**src/rtl/instr_pkg.sv**
```systemverilog
// Shared definitions for the instruction encode/issue block.
//   - opcode constants (3 bits), word/field widths
//   - issue FSM state enum
//   - request struct {op, fields, imm8} as stored in the request FIFO
//   - encode_word(): maps (state, request) to {lireg, instr}
package instr_pkg;

    localparam int INSTR_W = 8;
    localparam int FIELD_W = 5;
    localparam int OP_W    = 3;
    localparam int IMM_W   = 8;

    localparam logic [OP_W-1:0] OP_LI   = 3'b000;
    localparam logic [OP_W-1:0] OP_LW   = 3'b001;
    localparam logic [OP_W-1:0] OP_SW   = 3'b010;
    localparam logic [OP_W-1:0] OP_ADDI = 3'b011;
    localparam logic [OP_W-1:0] OP_BEQ  = 3'b100;
    localparam logic [OP_W-1:0] OP_SLTI = 3'b101;
    localparam logic [OP_W-1:0] OP_RR   = 3'b110;
    localparam logic [OP_W-1:0] OP_J    = 3'b111;

    typedef enum logic [1:0] {
        S_IDLE  = 2'd0,
        S_ISSUE = 2'd1,
        S_LI_HI = 2'd2,
        S_LI_LO = 2'd3
    } state_t;

    typedef struct packed {
        logic [OP_W-1:0]    op;
        logic [FIELD_W-1:0] fields;
        logic [IMM_W-1:0]   imm8;
    } req_t;

    // Returns {lireg, instr}. A li request becomes a lui/lli pair: both halves
    // carry rt (fields[4]) and one nibble of the immediate under opcode 000.
    function automatic logic [INSTR_W:0] encode_word(input state_t st, input req_t r);
        logic [INSTR_W:0] w;
        case (st)
            S_ISSUE: w = {1'b0, r.op, r.fields};
            S_LI_HI: w = {1'b0, OP_LI, r.fields[4], r.imm8[7:4]};
            S_LI_LO: w = {1'b1, OP_LI, r.fields[4], r.imm8[3:0]};
            default: w = '0;
        endcase
        return w;
    endfunction

endpackage

```
**src/rtl/req_fifo.sv**
```systemverilog
// Request FIFO for instr_encode_issue.
//   clk, rst_n   : clock, async active-low reset
//   flush        : synchronous clear of pointers and count
//   push, wdata  : write one request (ignored when full)
//   pop          : drop the head entry (ignored when empty)
//   head         : entry at the read pointer
//   head_next    : entry behind the head, used to reload the issuer without a bubble
//   count        : occupancy, 0..DEPTH
module req_fifo
    import instr_pkg::*;
#(
    parameter int DEPTH = 4
) (
    input  logic                   clk,
    input  logic                   rst_n,
    input  logic                   flush,
    input  logic                   push,
    input  req_t                   wdata,
    input  logic                   pop,
    output req_t                   head,
    output req_t                   head_next,
    output logic [$clog2(DEPTH):0] count
);
    localparam int AW = $clog2(DEPTH);
    localparam int CW = AW + 1;

    req_t           mem [DEPTH];
    logic [AW-1:0]  wr_ptr;
    logic [AW-1:0]  rd_ptr;
    logic           full;
    logic           empty;
    logic           do_push;
    logic           do_pop;

    assign full    = (count == CW'(DEPTH));
    assign empty   = (count == '0);
    assign do_push = push && !full && !flush;
    assign do_pop  = pop && !empty && !flush;

    // Storage needs no reset; validity is tracked by count.
    always_ff @(posedge clk) begin
        if (do_push) mem[wr_ptr] <= wdata;
    end

    always_ff @(posedge clk or negedge rst_n) begin
        if (!rst_n) begin
            wr_ptr <= '0;
            rd_ptr <= '0;
            count  <= '0;
        end else if (flush) begin
            wr_ptr <= '0;
            rd_ptr <= '0;
            count  <= '0;
        end else begin
            if (do_push) wr_ptr <= wr_ptr + AW'(1);
            if (do_pop)  rd_ptr <= rd_ptr + AW'(1);
            case ({do_push, do_pop})
                2'b10:   count <= count + CW'(1);
                2'b01:   count <= count - CW'(1);
                default: count <= count;
            endcase
        end
    end

    assign head      = mem[rd_ptr];
    assign head_next = mem[rd_ptr + AW'(1)];

endmodule

```
**src/rtl/instr_encode_issue.sv**
```systemverilog
// Producer side of the 8-bit control-decode interface.
// Buffers symbolic requests in a FIFO, encodes them into 8-bit words and
// issues them over a valid/ready port; li expands into a lui/lli pair.
//   clk, rst_n              : clock, async active-low reset
//   req_valid/req_ready     : request handshake (ready = FIFO not full)
//   req_op/fields/imm8      : request payload
//   flush                   : drop everything pending, including a half-sent li
//   instr_valid/instr_ready : issue handshake
//   instr, lireg            : encoded word; lireg=1 marks the lli half
//   fifo_count              : FIFO occupancy
//   issued_cnt              : words issued (only with ISSUE_CNT_EN defined)
// Optional feature macro: ISSUE_CNT_EN.
module instr_encode_issue
    import instr_pkg::*;
#(
    parameter int DEPTH = 4,
    parameter int CNT_W = 16
) (
    input  logic                   clk,
    input  logic                   rst_n,
    input  logic                   req_valid,
    output logic                   req_ready,
    input  logic [OP_W-1:0]        req_op,
    input  logic [FIELD_W-1:0]     req_fields,
    input  logic [IMM_W-1:0]       req_imm8,
    input  logic                   flush,
    output logic                   instr_valid,
    input  logic                   instr_ready,
    output logic [INSTR_W-1:0]     instr,
    output logic                   lireg,
    output logic [$clog2(DEPTH):0] fifo_count
`ifdef ISSUE_CNT_EN
    ,
    output logic [CNT_W-1:0]       issued_cnt
`endif
);
    localparam int CW = $clog2(DEPTH) + 1;

    state_t state, state_nxt;
    req_t   cur, cur_nxt;       // request currently being issued (still in the FIFO)
    req_t   req_in, head, head_next, src;
    logic   push, pop, hs, load;

    assign req_in    = '{op: req_op, fields: req_fields, imm8: req_imm8};
    // Ready depends on occupancy only, so a full FIFO refuses a push even
    // when a pop happens in the same cycle.
    assign req_ready = (fifo_count != CW'(DEPTH));
    assign push      = req_valid && req_ready && !flush;
    assign hs        = instr_valid && instr_ready;

    req_fifo #(.DEPTH(DEPTH)) u_fifo (
        .clk       (clk),
        .rst_n     (rst_n),
        .flush     (flush),
        .push      (push),
        .wdata     (req_in),
        .pop       (pop),
        .head      (head),
        .head_next (head_next),
        .count     (fifo_count)
    );

    always_ff @(posedge clk or negedge rst_n) begin
        if (!rst_n) begin
            state <= S_IDLE;
            cur   <= '0;
        end else begin
            state <= state_nxt;
            cur   <= cur_nxt;
        end
    end

    // The entry being issued stays at the FIFO head until its last word is
    // accepted. On that pop the next request is either the entry behind the
    // head or, if the FIFO is about to be empty, the one arriving right now.
    always_comb begin
        state_nxt = state;
        cur_nxt   = cur;
        pop       = 1'b0;
        load      = 1'b0;
        src       = head;
        unique case (state)
            S_IDLE: begin
                if (fifo_count != '0) begin
                    load = 1'b1;
                    src  = head;
                end else if (push) begin
                    load = 1'b1;
                    src  = req_in;
                end
            end
            S_ISSUE, S_LI_LO: begin
                if (hs) begin
                    pop = 1'b1;
                    if (fifo_count > CW'(1)) begin
                        load = 1'b1;
                        src  = head_next;
                    end else if (push) begin
                        load = 1'b1;
                        src  = req_in;
                    end else begin
                        state_nxt = S_IDLE;
                    end
                end
            end
            S_LI_HI: begin
                if (hs) state_nxt = S_LI_LO;
            end
            default: state_nxt = S_IDLE;
        endcase
        if (load) begin
            cur_nxt   = src;
            state_nxt = (src.op == OP_LI) ? S_LI_HI : S_ISSUE;
        end
        if (flush) begin
            state_nxt = S_IDLE;
            pop       = 1'b0;
        end
    end

    // Outputs depend only on registered state, so they hold while stalled.
    always_comb begin
        instr_valid    = (state != S_IDLE);
        {lireg, instr} = encode_word(state, cur);
    end

`ifdef ISSUE_CNT_EN
    always_ff @(posedge clk or negedge rst_n) begin
        if (!rst_n)
            issued_cnt <= '0;
        else if (hs && !flush)
            issued_cnt <= issued_cnt + CNT_W'(1);
    end
`endif

endmodule

```
**config.mk**
```make
export PLATFORM = asap7
export DESIGN_NAME = instr_encode_issue
export DESIGN_NICKNAME = d
export VERILOG_FILES = /design/src/rtl/instr_pkg.sv /design/src/rtl/req_fifo.sv /design/src/rtl/instr_encode_issue.sv
export SDC_FILE = /design/constraint.sdc
export NUM_CORES = 1
export LEC_CHECK = 0
export ABC_CLOCK_PERIOD_IN_PS = 499
export BUFFER_PORTS_ARGS = -buffer_cell BUFx4_ASAP7_75t_R
export CORE_MARGIN = 2
export CORE_UTILIZATION = 60
export CORNER = WC
export DETAILED_ROUTE_END_ITERATION = 10
export GPL_ROUTABILITY_DRIVEN = 0
export PLACE_DENSITY = 0.81
export SYNTH_ARGS = -nofsm -noshare
export SYNTH_HDL_FRONTEND = slang
export SYNTH_SLANG_ARGS = --single-unit
```
**constraint.sdc**
```tcl
# times in ps, capacitances in fF
create_clock -name clk -period 499 [get_ports clk]
set_input_delay 99.8 -clock clk [delete_from_list [all_inputs] [get_ports clk]]
set_output_delay 99.8 -clock clk [all_outputs]
set_load 0.5 [all_outputs]
```
==> results.md, run 1 <==
- Relative slew slack: between 50 and 60%
- Hpwl dp: about 1200 um
- Post-layout min period: 483 ps
- Max-slew violations: 0
- Synthesized instance count: ~660
- Critical path class: reg -> out
- Setup total negative slack: 0 ps
- CP startpoint kind: flop
- Clk slew on worst S/H paths: roughly 41 ps
- H-tree Lvls: 3
- Iteration-0 DRC Markers: between 150 and 200
- Lkg Pwr: around 1.0 uW
- Core ar.: 130 um^2
- Via count: between 6000 and 7000
- Clock Sinks: between 80 and 90
- Via count of the first global-routing pass: between 5000 and 6000
- CTS tree: done
- Hold WC Path Type: in -> async
- Final Net Count: between 700 and 800
- Synth warn: 1
- Final WL: around 1700 um
- Max Cap Viol: 0
- Share of synthesized flip-flops with an asynchronous set or reset: roughly 28%
- Residual DRC count: 0
- DIE AREA: roughly 240 um^2
- Avg Synthesized Cell Area: between 0.1 and 0.15 um^2
- Critical Path End Type: output pin
- Library cells used by synthesis: 35
- Top-count cell post-synth: AO21x1
- Area leader, netlist: DFFHQNx1
- Fmax: roughly 2100 MHz
- Multi-input logic area: between 40 and 50 um^2
- Antenna Nets Post-Route: 0
- Placed Cells: ~800
- Routed len/inst: about 2.2 um
- Synth top area cells: DFFHQNx1 23%, DFFASRHQNx1 12%, AO21x1 10%
- Core Rows: 42
- Area grow syn2layout: 9.80%
- CTS buffer count: 9
- Setup Skew: ~6.4 ps
- Clk Latency, worst-skew pair: between 90 and 100 ps
- Status: completed
- Register-to-Register Setup Slack: about 17 ps
- Post-synth top flop: DFFHQNx1
- Synthesized flop and latch total: 89
- Hold_buf cts: 0
- Congestion Overflow GR: 0
- Required time of the worst setup path: around 400 ps
- Post-synth top cells: 92 x AO21x1, 70 x NAND2x1, 64 x DFFHQNx1
- Largest net degree at the start of global routing: 57
- RSZ-0062 raised after global routing: no
- Global Route Usage Sum: ~8.5%
- Non-Filler Instances: between 700 and 800
- Tcrit/Tclk final: between 90% and 100%
- Clock buffer depth: 2
- Sequential fraction of the synthesis area: between 30% and 40%
- DR pass1 iterations: 4
- Hold WS: ~13 ps
- First-pass GRT wire length: 2710 um
- Via density: 7.71
- Diode count: 0
- Final hold violations: 0
- Critical Path Fanout Max: 13
- Pwr/cell area: around 8900 nW/um^2
- FILL cells: between 600 and 700
- Die width: between 15 and 20 um
- I/O Pins: 35
- Synth Cell Area: about 80 um^2
- Worst path arrival time: around 380 ps
- # port buffers: 34
- CTS root buf: BUFx4
- Post-synth top area share: 23.4%
- Die Span Y: approximately 16 um
- Total Power: about 780 uW
- Share of cells above drive strength 1: a little under a third
- Slew @ Worst Pin: about 160 ps
- Final setup violation count: 0
- Register area: about 28 um^2
- Initial Util: between 60% and 70%
- Maximum vdd drop: 3.24 mV
==> power breakdown <==
group	switching, uW	internal, uW	leakage (uW)	total [uW]
sequential	47.1	258	0.250	305
clock	57.2	55.3	0.0360	113
combinational	163	199	0.715	363
==> metrics by stage <==
step                      cell area (um^2)  util, %  setup slack [ps]
after floorplan                       80.9        -              30.5
after global placement                85.2     65.6              32.8
after detailed placement              85.2     65.6              28.4
after CTS                             87.4     67.4              1.06
after global routing                  87.7     67.5              2.26
final                                 87.7     67.5              15.8
==> final cells by class <==
cell class	instances	area share (%)
clock inverter	3	0.249
tap	84	2.79
sequential	89	32.1
clock buffer	13	2.05
tie	25	1.25
multi-input combinational	447	50.5
inverter	64	3.29
timing repair buffer	72	7.75
==> metal layers <==
metal,track usage (%),vias up,routed length (um)
M1,-,2339,-
M2,20.1,3256,606
M3,17.0,499,833
M4,1.95,45,236
M5,2.15,2,42
M6,0,0,0
M7,0,-,0
==> worst max-delay path, stage by stage, from the launching register on <==
cell and delay, ps:
DFFASRHQNx1 118, BUFx2 51, NAND2x1 36, BUFx6f 45, BUFx4 38
==> cell families (layout without fill, tap and decap cells) <==
| family | after synthesis | in the layout | synth area share [%] |
|---|---|---|---|
| AOI/OAI and AO/OA | 219 | 219 | 29.5 |
| xor gates and xnor gates | 5 | 5 | 1.00 |
| buffers and inverters | 118 | 152 | 9.22 |
| DFF | 89 | 89 | 35.2 |
| other | 1 | 25 | 0.0548 |
| and+or+nand+nor | 223 | 223 | 25.0 |
==> sequential cells by signal (all words and copies together) (netlist names) <==
register and flops:
state 2, u_fifo.count 3, u_fifo.rd_ptr 2, cur 16, u_fifo.mem 64, u_fifo.wr_ptr 2
==> layout by cell type (no fill, tap or decap), types with 14 or more instances in the layout <==
cell,instances
OA21x2,31
NAND2x1,70
AND3x1,18
TIEHIx1,25
DFFHQNx1,64
NOR2x1,62
OR3x1,26
DFFASRHQNx1,25
INVx1,61
OA211x2,56
AND4x1,16
OR2x2,14
AO21x1,92
BUFx4,43
BUFx2,24
==> path summary, 6_finish.rpt <==
path | start | end | cells past startpoint
hold / removal | rst_n | u_fifo.count[0]$_DFFE_PN0P_ | 1
setup reg to reg | u_fifo.rd_ptr[0]$_DFFE_PN0P_ | state[0]$_DFFE_PN0P_ | 8
max in group asynchronous | rst_n | cur[6]$_DFFE_PN0P_ | 1
min in group clk | req_imm8[0] | u_fifo.mem[1][0]$_DFFE_PP_ | 2
hold reg to reg | u_fifo.mem[3][1]$_DFFE_PP_ | u_fifo.mem[3][1]$_DFFE_PP_ | 2
setup / recovery | state[0]$_DFFE_PN0P_ | instr_valid | 4
==> repair_timing <==
action,CTS,global route
setup buffers,2,2
endpoints found under the hold margin,0,0
resized for setup,6,5
setup endpoints to repair,7,5
Power figures use the tool's default switching activity.
==> inputs of run 2 (changes only) <==
--- a/config.mk
+++ b/config.mk
@@ -10,6 +10,8 @@
 export CORE_MARGIN = 2
 export CORE_UTILIZATION = 60
 export CORNER = WC
+export CTS_BUF_LIST = BUFx4_ASAP7_75t_R
+export CTS_CLUSTER_DIAMETER = 30
 export DETAILED_ROUTE_END_ITERATION = 10
 export GPL_ROUTABILITY_DRIVEN = 0
 export PLACE_DENSITY = 0.81
==> run 2 against run 1 <==
Power fell by 3.3%. Hold slack got worse by 0.70 ps. Non-clock buffer count did not move. Clock skew rose by 0.48 ps. Global-route usage barely moved.
==> results.md, run 2 (synthesis results as in run 1) <==
- Share of cells above drive strength 1: 31.3% (unchanged)
- CTS tree: done (unchanged)
- RSZ-0062 raised after global routing: no (unchanged)
- Critical Path Fanout Max: 23 (was 13)
- Post-layout min period: 482 ps (was 483 ps)
- Pwr/cell area: 8680 nW/um^2 (was 8910 nW/um^2)
- FF-to-FF path depth: 8 (unchanged)
- M2 Wirelength: 607 um (was 606 um)
- Sw frac: 35.5% (was 34.3%)
- CP Capture Point: state[0]$_DFFE_PN0P_ (was instr_valid)
- Clk Latency, worst-skew pair: 96 ps (about the same)
- Placed Cells: 777 (unchanged)
- Critical path class: reg -> reg (was reg -> out)
- Final setup violation count: 0 (unchanged)
- Die Span Y: 15.5 um (unchanged)
- H-tree Lvls: 3 (unchanged)
- DR pass1 iterations: 4 (unchanged)
- FILL cells: 695 (was 687)
- Maximum vdd drop: 3.18 mV (was 3.24 mV)
- Congestion Overflow GR: 0 (unchanged)
- Tcrit/Tclk final: 96.5% (was 96.8%)
- DIE AREA: 241 um^2 (unchanged)
- Fmax: 2080 MHz (was 2070 MHz)
- Setup Skew: 6.92 ps (was 6.44 ps)
- Family with the most delay on the worst path: compound AO/OA/AOI/OAI gates (was buffers and inverters)
- Max-slew violations: 0 (unchanged)
- Sequential power share: 40.4% (was 39.1%)
- Critical path origin: u_fifo.rd_ptr[0]$_DFFE_PN0P_ (was state[0]$_DFFE_PN0P_)
- Core Rows: 42 (unchanged)
- Diode count: 0 (unchanged)
- Clk network pwr share: 11.5% (was 14.4%)
- Multi-input logic area: 44.3 um^2 (unchanged)
- Final Net Count: 729 (unchanged)
- Antenna Nets Post-Route: 0 (unchanged)
- Routed len/inst: 2.14 um (was 2.16 um)
- Via density: 7.72 (was 7.71)
- Non-Filler Instances: 797 (unchanged)
- Iteration-0 DRC Markers: 253 (was 181)
- Clock Sinks: 89 (unchanged)
- # port buffers: 34 (unchanged)
- Most flop-heavy register: u_fifo.mem (unchanged)
- Largest regs: u_fifo.mem (64), cur (16), u_fifo.count (3) (unchanged)
- Area grow syn2layout: 9.04% (was 9.80%)
- Register-to-Register Setup Slack: 17 ps (about the same)
- Detailed-routed wire length on M3: 838 um (was 833 um)
- Final WL: 1710 um (was 1720 um)
- RR Startpoint: u_fifo.rd_ptr[0]$_DFFE_PN0P_ (unchanged)
- Final hold violations: 0 (unchanged)
- Relative slew slack: 51.1% (was 50.5%)
- Worst path arrival time: 572 ps (was 383 ps)
- Combinational Power Share: 48.0% (was 46.5%)
- Commonest non-fill, non-tap cell in the layout: AO21x1 (unchanged)
- Global Route Usage Sum: 8.47% (was 8.51%)
- Register area: 28.1 um^2 (unchanged)
- Hold_buf cts: 0 (unchanged)
- Die width: 15.5 um (unchanged)
- Via count of the first global-routing pass: 5429 (was 5448)
- CTS root buf: BUFx4 (unchanged)
- Hold WC Path Type: in -> async (unchanged)
- Setup total negative slack: 0 ps (unchanged)
- Critical Path End Type: flop (was output pin)
- First-pass GRT wire length: 2700 um (was 2710 um)
- CP startpoint kind: flop (unchanged)
- WP buf/inv: 2 (was 3)
- Ordered list of cells on the worst path: BUFx6f -> INVx2 -> NAND2x1 -> OA211x2 -> OR4x1 -> AO33x2 -> OR3x1 -> AO22x2 (was BUFx2 -> NAND2x1 -> BUFx6f -> BUFx4)
- Slew @ Worst Pin: 157 ps (was 158 ps)
- Slowest cell on crit path: DFFASRHQNx1 (unchanged)
- I/O Pins: 35 (unchanged)
- Core ar.: 130 um^2 (unchanged)
- Required time of the worst setup path: 589 ps (was 399 ps)
- Initial Util: 61.5% (unchanged)
- Commonest non-fill, non-tap cells in the layout: 92 x AO21x1, 70 x NAND2x1, 64 x DFFHQNx1, 62 x NOR2x1, 61 x INVx1 (unchanged)
- Via count: 6152 (was 6141)
- Hpwl dp: 1250 um (unchanged)
- Slowest Stage Delay on Critical Path: 98 ps (was 118 ps)
- Max reg flops: 64 (unchanged)
- Total Power: 756 uW (was 781 uW)
- Largest net degree at the start of global routing: 57 (unchanged)
- Max Cap Viol: 0 (unchanged)
- Worst path depth: 8 (was 4)
- Residual DRC count: 0 (unchanged)
- Clock buffer depth: 2 (unchanged)
- Worst flop-to-flop path endpoint: state[0]$_DFFE_PN0P_ (unchanged)
- Final core occ: 67.1% (was 67.5%)
- Setup ws final: 17.3 ps (was 15.8 ps)
- Lkg Pwr: 0.987 uW (was 1.00 uW)
- M4 WL post-DR: 227 um (was 236 um)
- Clk slew on worst S/H paths: 42 ps (was 41 ps)
- Place WS: 28.4 ps (unchanged)
- P_sw: 268 uW (about the same)
- CTS buffer count: 9 (unchanged)
- Internal Power: 487 uW (was 512 uW)
- Status: completed (unchanged)
[run 2: metrics by stage]
step                      area, um^2  hold slack [ps]
final                           87.1             12.0
after global routing            87.1             7.96
after CTS                       86.8             11.9
after detailed placement        85.2              100
after global placement          85.2              100
after floorplan                 80.9             71.6
[run 2: power groups by stage]
stage	clock (uW)	sequential, uW	combinational (uW)
final	87.2	305	363
after CTS	86.9	306	357
after floorplan	0	305	301
after global placement	0	311	346
after detailed placement	0	312	351
after global routing	92.7	309	380
[run 2: worst register-to-register path: cells and delay by family, from the launching register on]
| kind | cells | stage delay, ps |
|---|---|---|
| AO/OA/AOI/OAI | 3 | 167 |
| buffers and inverters | 2 | 86 |
| flip-flops | 1 | 98 |
| AND/OR/NAND/NOR | 3 | 125 |
[run 2: area by class of cell]
| type | count | share of cell area [%] |
|---|---|---|
| Multi-Input combinational cell | 447 | 50.9 |
| Sequential cell | 89 | 32.3 |
| Timing Repair Buffer | 72 | 7.80 |
| Inverter | 64 | 3.32 |
| Tap cell | 84 | 2.81 |
| Tie cell | 25 | 1.26 |
| Clock buffer | 9 | 1.05 |
| Clock inverter | 7 | 0.553 |
[run 2: worst min-delay path by stage]
stage,start,to,slack (ps),cells after the start
after floorplan,rst_n,cur[0]$_DFFE_PN0P_,72,0
after global placement,u_fifo.mem[3][0]$_DFFE_PP_,u_fifo.mem[3][0]$_DFFE_PP_,100,2
after detailed placement,u_fifo.mem[3][1]$_DFFE_PP_,u_fifo.mem[3][1]$_DFFE_PP_,100,2
after CTS,rst_n,u_fifo.count[1]$_DFFE_PN0P_,12,1
after global routing,rst_n,u_fifo.count[0]$_DFFE_PN0P_,8,1
final,rst_n,u_fifo.count[0]$_DFFE_PN0P_,12,1
[run 2: per-layer routing]
metal / GRT usage (%) / up-vias / part of all wire, %
M1: - / 2339 / -
M2: 20.1 / 3294 / 36
M3: 17.0 / 480 / 49
M4: 1.95 / 39 / 13
M5: 2.05 / 0 / 2.0
M6: 0 / 0 / 0
M7: 0 / - / 0
[run 2: what timing repair did]
| item | 4_1_cts | 5_1_grt |
|---|---|---|
| pin swaps | 0 | 0 |
| cloned | 0 | 0 |
| resized for setup | 6 | 5 |
| setup endpoints to repair | 7 | 5 |
| setup buffers | 2 | 2 |
| hold endpoints to repair | 0 | 0 |
==> inputs of run 3 (changes only) <==
--- a/config.mk
+++ b/config.mk
@@ -10,7 +10,7 @@
 export CORE_MARGIN = 2
 export CORE_UTILIZATION = 60
 export CORNER = WC
-export CTS_BUF_LIST = BUFx4_ASAP7_75t_R
+export CTS_BUF_LIST = BUFx16f_ASAP7_75t_R
 export CTS_CLUSTER_DIAMETER = 30
 export DETAILED_ROUTE_END_ITERATION = 10
 export GPL_ROUTABILITY_DRIVEN = 0
==> run 3 against run 2 <==
Combinational power is 2% lower. Clock-buffer cell count up 1. Global-route usage grew 0.073 points. Die area did not move. Power increased by 12%. Sequential share of layout area decreased by 0.65 points. Hold slack gained 37 ps.
==> results.md, run 3 (synthesis results as in run 1) <==
- Antenna Nets Post-Route: 0 (unchanged)
- # port buffers: 34 (unchanged)
- Iteration-0 DRC Markers: 194 (was 253)
- Share of cells above drive strength 1: 30.8% (was 31.3%)
- Worst path arrival time: 379 ps (was 572 ps)
- CP startpoint kind: flop (unchanged)
- Tcrit/Tclk final: 96.0% (was 96.5%)
- Non-Filler Instances: 794 (was 797)
- Maximum vdd drop: 3.62 mV (was 3.18 mV)
- Clk slew on worst S/H paths: 17 ps (was 42 ps)
- Fmax: 2090 MHz (was 2080 MHz)
- Critical path class: reg -> out (was reg -> reg)
- CTS root buf: BUFx16f (was BUFx4)
- Pwr/cell area: 9490 nW/um^2 (was 8680 nW/um^2)
- Lkg Pwr: 1.03 uW (was 0.987 uW)
- Diode count: 0 (unchanged)
- Largest regs: u_fifo.mem (64), cur (16), u_fifo.count (3) (unchanged)
- Setup total negative slack: 0 ps (unchanged)
- Hold WS: 49.2 ps (was 12.0 ps)
- Largest net degree at the start of global routing: 57 (unchanged)
- Final WL: 1720 um (was 1710 um)
- Initial Util: 61.5% (unchanged)
- Clk Latency, worst-skew pair: 67 ps (was 96 ps)
- Relative slew slack: 50.7% (was 51.1%)
- Area grow syn2layout: 11.3% (was 9.04%)
- Max-slew violations: 0 (unchanged)
- Critical Path End Type: output pin (was flop)
- Required time of the worst setup path: 399 ps (was 589 ps)
- Critical Path Fanout Max: 10 (was 23)
- Commonest non-fill, non-tap cells in the layout: 92 x AO21x1, 70 x NAND2x1, 64 x DFFHQNx1, 62 x INVx1, 62 x NOR2x1 (was 92 x AO21x1, 70 x NAND2x1, 64 x DFFHQNx1, 62 x NOR2x1, 61 x INVx1)
- CTS tree: done (unchanged)
- Die Span Y: 15.5 um (unchanged)
- RSZ-0062 raised after global routing: no (unchanged)
- Routed len/inst: 2.16 um (was 2.14 um)
- CTS buffer count: 9 (unchanged)
- DIE AREA: 241 um^2 (unchanged)
- Via count: 6100 (was 6152)
- Post-layout min period: 479 ps (was 482 ps)
- Status: completed (unchanged)
- First-pass GRT wire length: 2710 um (was 2700 um)
- Core ar.: 130 um^2 (unchanged)
- Hold WC Path Type: in -> async (unchanged)
- Hpwl dp: 1250 um (unchanged)
- Max reg flops: 64 (unchanged)
- Via count of the first global-routing pass: 5428 (was 5429)
- Clock buffer depth: 2 (unchanged)
- Slew @ Worst Pin: 158 ps (was 157 ps)
- RR Startpoint: u_fifo.count[2]$_DFFE_PN0P_ (was u_fifo.rd_ptr[0]$_DFFE_PN0P_)
- Most flop-heavy register: u_fifo.mem (unchanged)
- Final hold violations: 0 (unchanged)
- H-tree Lvls: 3 (unchanged)
- Max Cap Viol: 0 (unchanged)
- Commonest non-fill, non-tap cell in the layout: AO21x1 (unchanged)
- Core Rows: 42 (unchanged)
- Final Net Count: 726 (was 729)
- Global Route Usage Sum: 8.54% (was 8.47%)
- Final setup violation count: 0 (unchanged)
- Hold_buf cts: 0 (unchanged)
- Clock Sinks: 89 (unchanged)
- Via density: 7.68 (was 7.72)
- Residual DRC count: 0 (unchanged)
- Placed Cells: 777 (unchanged)
- DR pass1 iterations: 4 (unchanged)
- I/O Pins: 35 (unchanged)
- Critical path origin: state[0]$_DFFE_PN0P_ (was u_fifo.rd_ptr[0]$_DFFE_PN0P_)
- Congestion Overflow GR: 0 (unchanged)
- Setup Skew: 4.84 ps (was 6.92 ps)
- Die width: 15.5 um (unchanged)
## run 3: cell count changes in the layout (fill, tap and decap cells not counted), sizes merged
cell and change:
INV -1, BUF -2
## run 3: worst paths after layout
check                                          endpoint  slack (ps)  cells past startpoint
setup / recovery                               instr[1]          20                      5
hold / removal              u_fifo.count[0]$_DFFE_PN0P_          49                      1
setup reg to reg            u_fifo.mem[0][14]$_DFFE_PP_          22                      7
hold reg to reg              u_fifo.mem[3][1]$_DFFE_PP_         101                      2
max in group asynchronous  u_fifo.wr_ptr[1]$_DFFE_PN0P_         417                      1
min in group clk             u_fifo.mem[0][5]$_DFFE_PP_          84                      2
## run 3: area by class of cell
| cell class | count | area (um^2) |
|---|---|---|
| clock buffer | 10 | 3.21 |
| clock inverter | 6 | 0.394 |
| fill | 684 | 41.0 |
| inverter | 64 | 2.87 |
| multi-input combinational | 447 | 44.3 |
| sequential | 89 | 28.1 |
| tap | 84 | 2.45 |
| tie | 25 | 1.09 |
| timing repair buffer | 69 | 6.40 |
## run 3: critical path: stages (launching register included)
cell and delay (ps):
DFFASRHQNx1 105, INVx2 37, BUFx2 61, AND3x1 47, AO21x1 27, BUFx4 34
## run 3: routing by layer
layer | wire (um) | GRT usage, % | vias up | share of wire [%]
M1 | - | - | 2333 | -
M2 | 615 | 20.0 | 3255 | 36
M3 | 841 | 17.1 | 477 | 49
M4 | 225 | 2.18 | 35 | 13
M5 | 37 | 2.10 | 0 | 2.2
M6 | 0 | 0 | 0 | 0
M7 | 0 | 0 | - | 0
## run 3: where the power goes
group	switching [uW]	internal, uW
Clock	68.3	110
Combinational	162	194
Sequential	47.0	261
Total	277	565
## run 3: per-stage QoR
stage                     utilization [%]  setup WS (ps)  instance area [um^2]  power [uW]
after floorplan                         -           30.5                  80.9         606
after global placement               65.6           32.8                  85.2         657
after detailed placement             65.6           28.4                  85.2         664
after CTS                            68.5           20.5                  88.9         843
after global routing                 68.5          0.282                  88.9         869
final                                68.5           20.0                  88.9         843
## run 3: timing repair
action / in CTS / in global routing
endpoints found under the hold margin: 0 / 0
resized for setup: 2 / 0
setup buffers: 1 / 0
setup endpoints to repair: 6 / 0
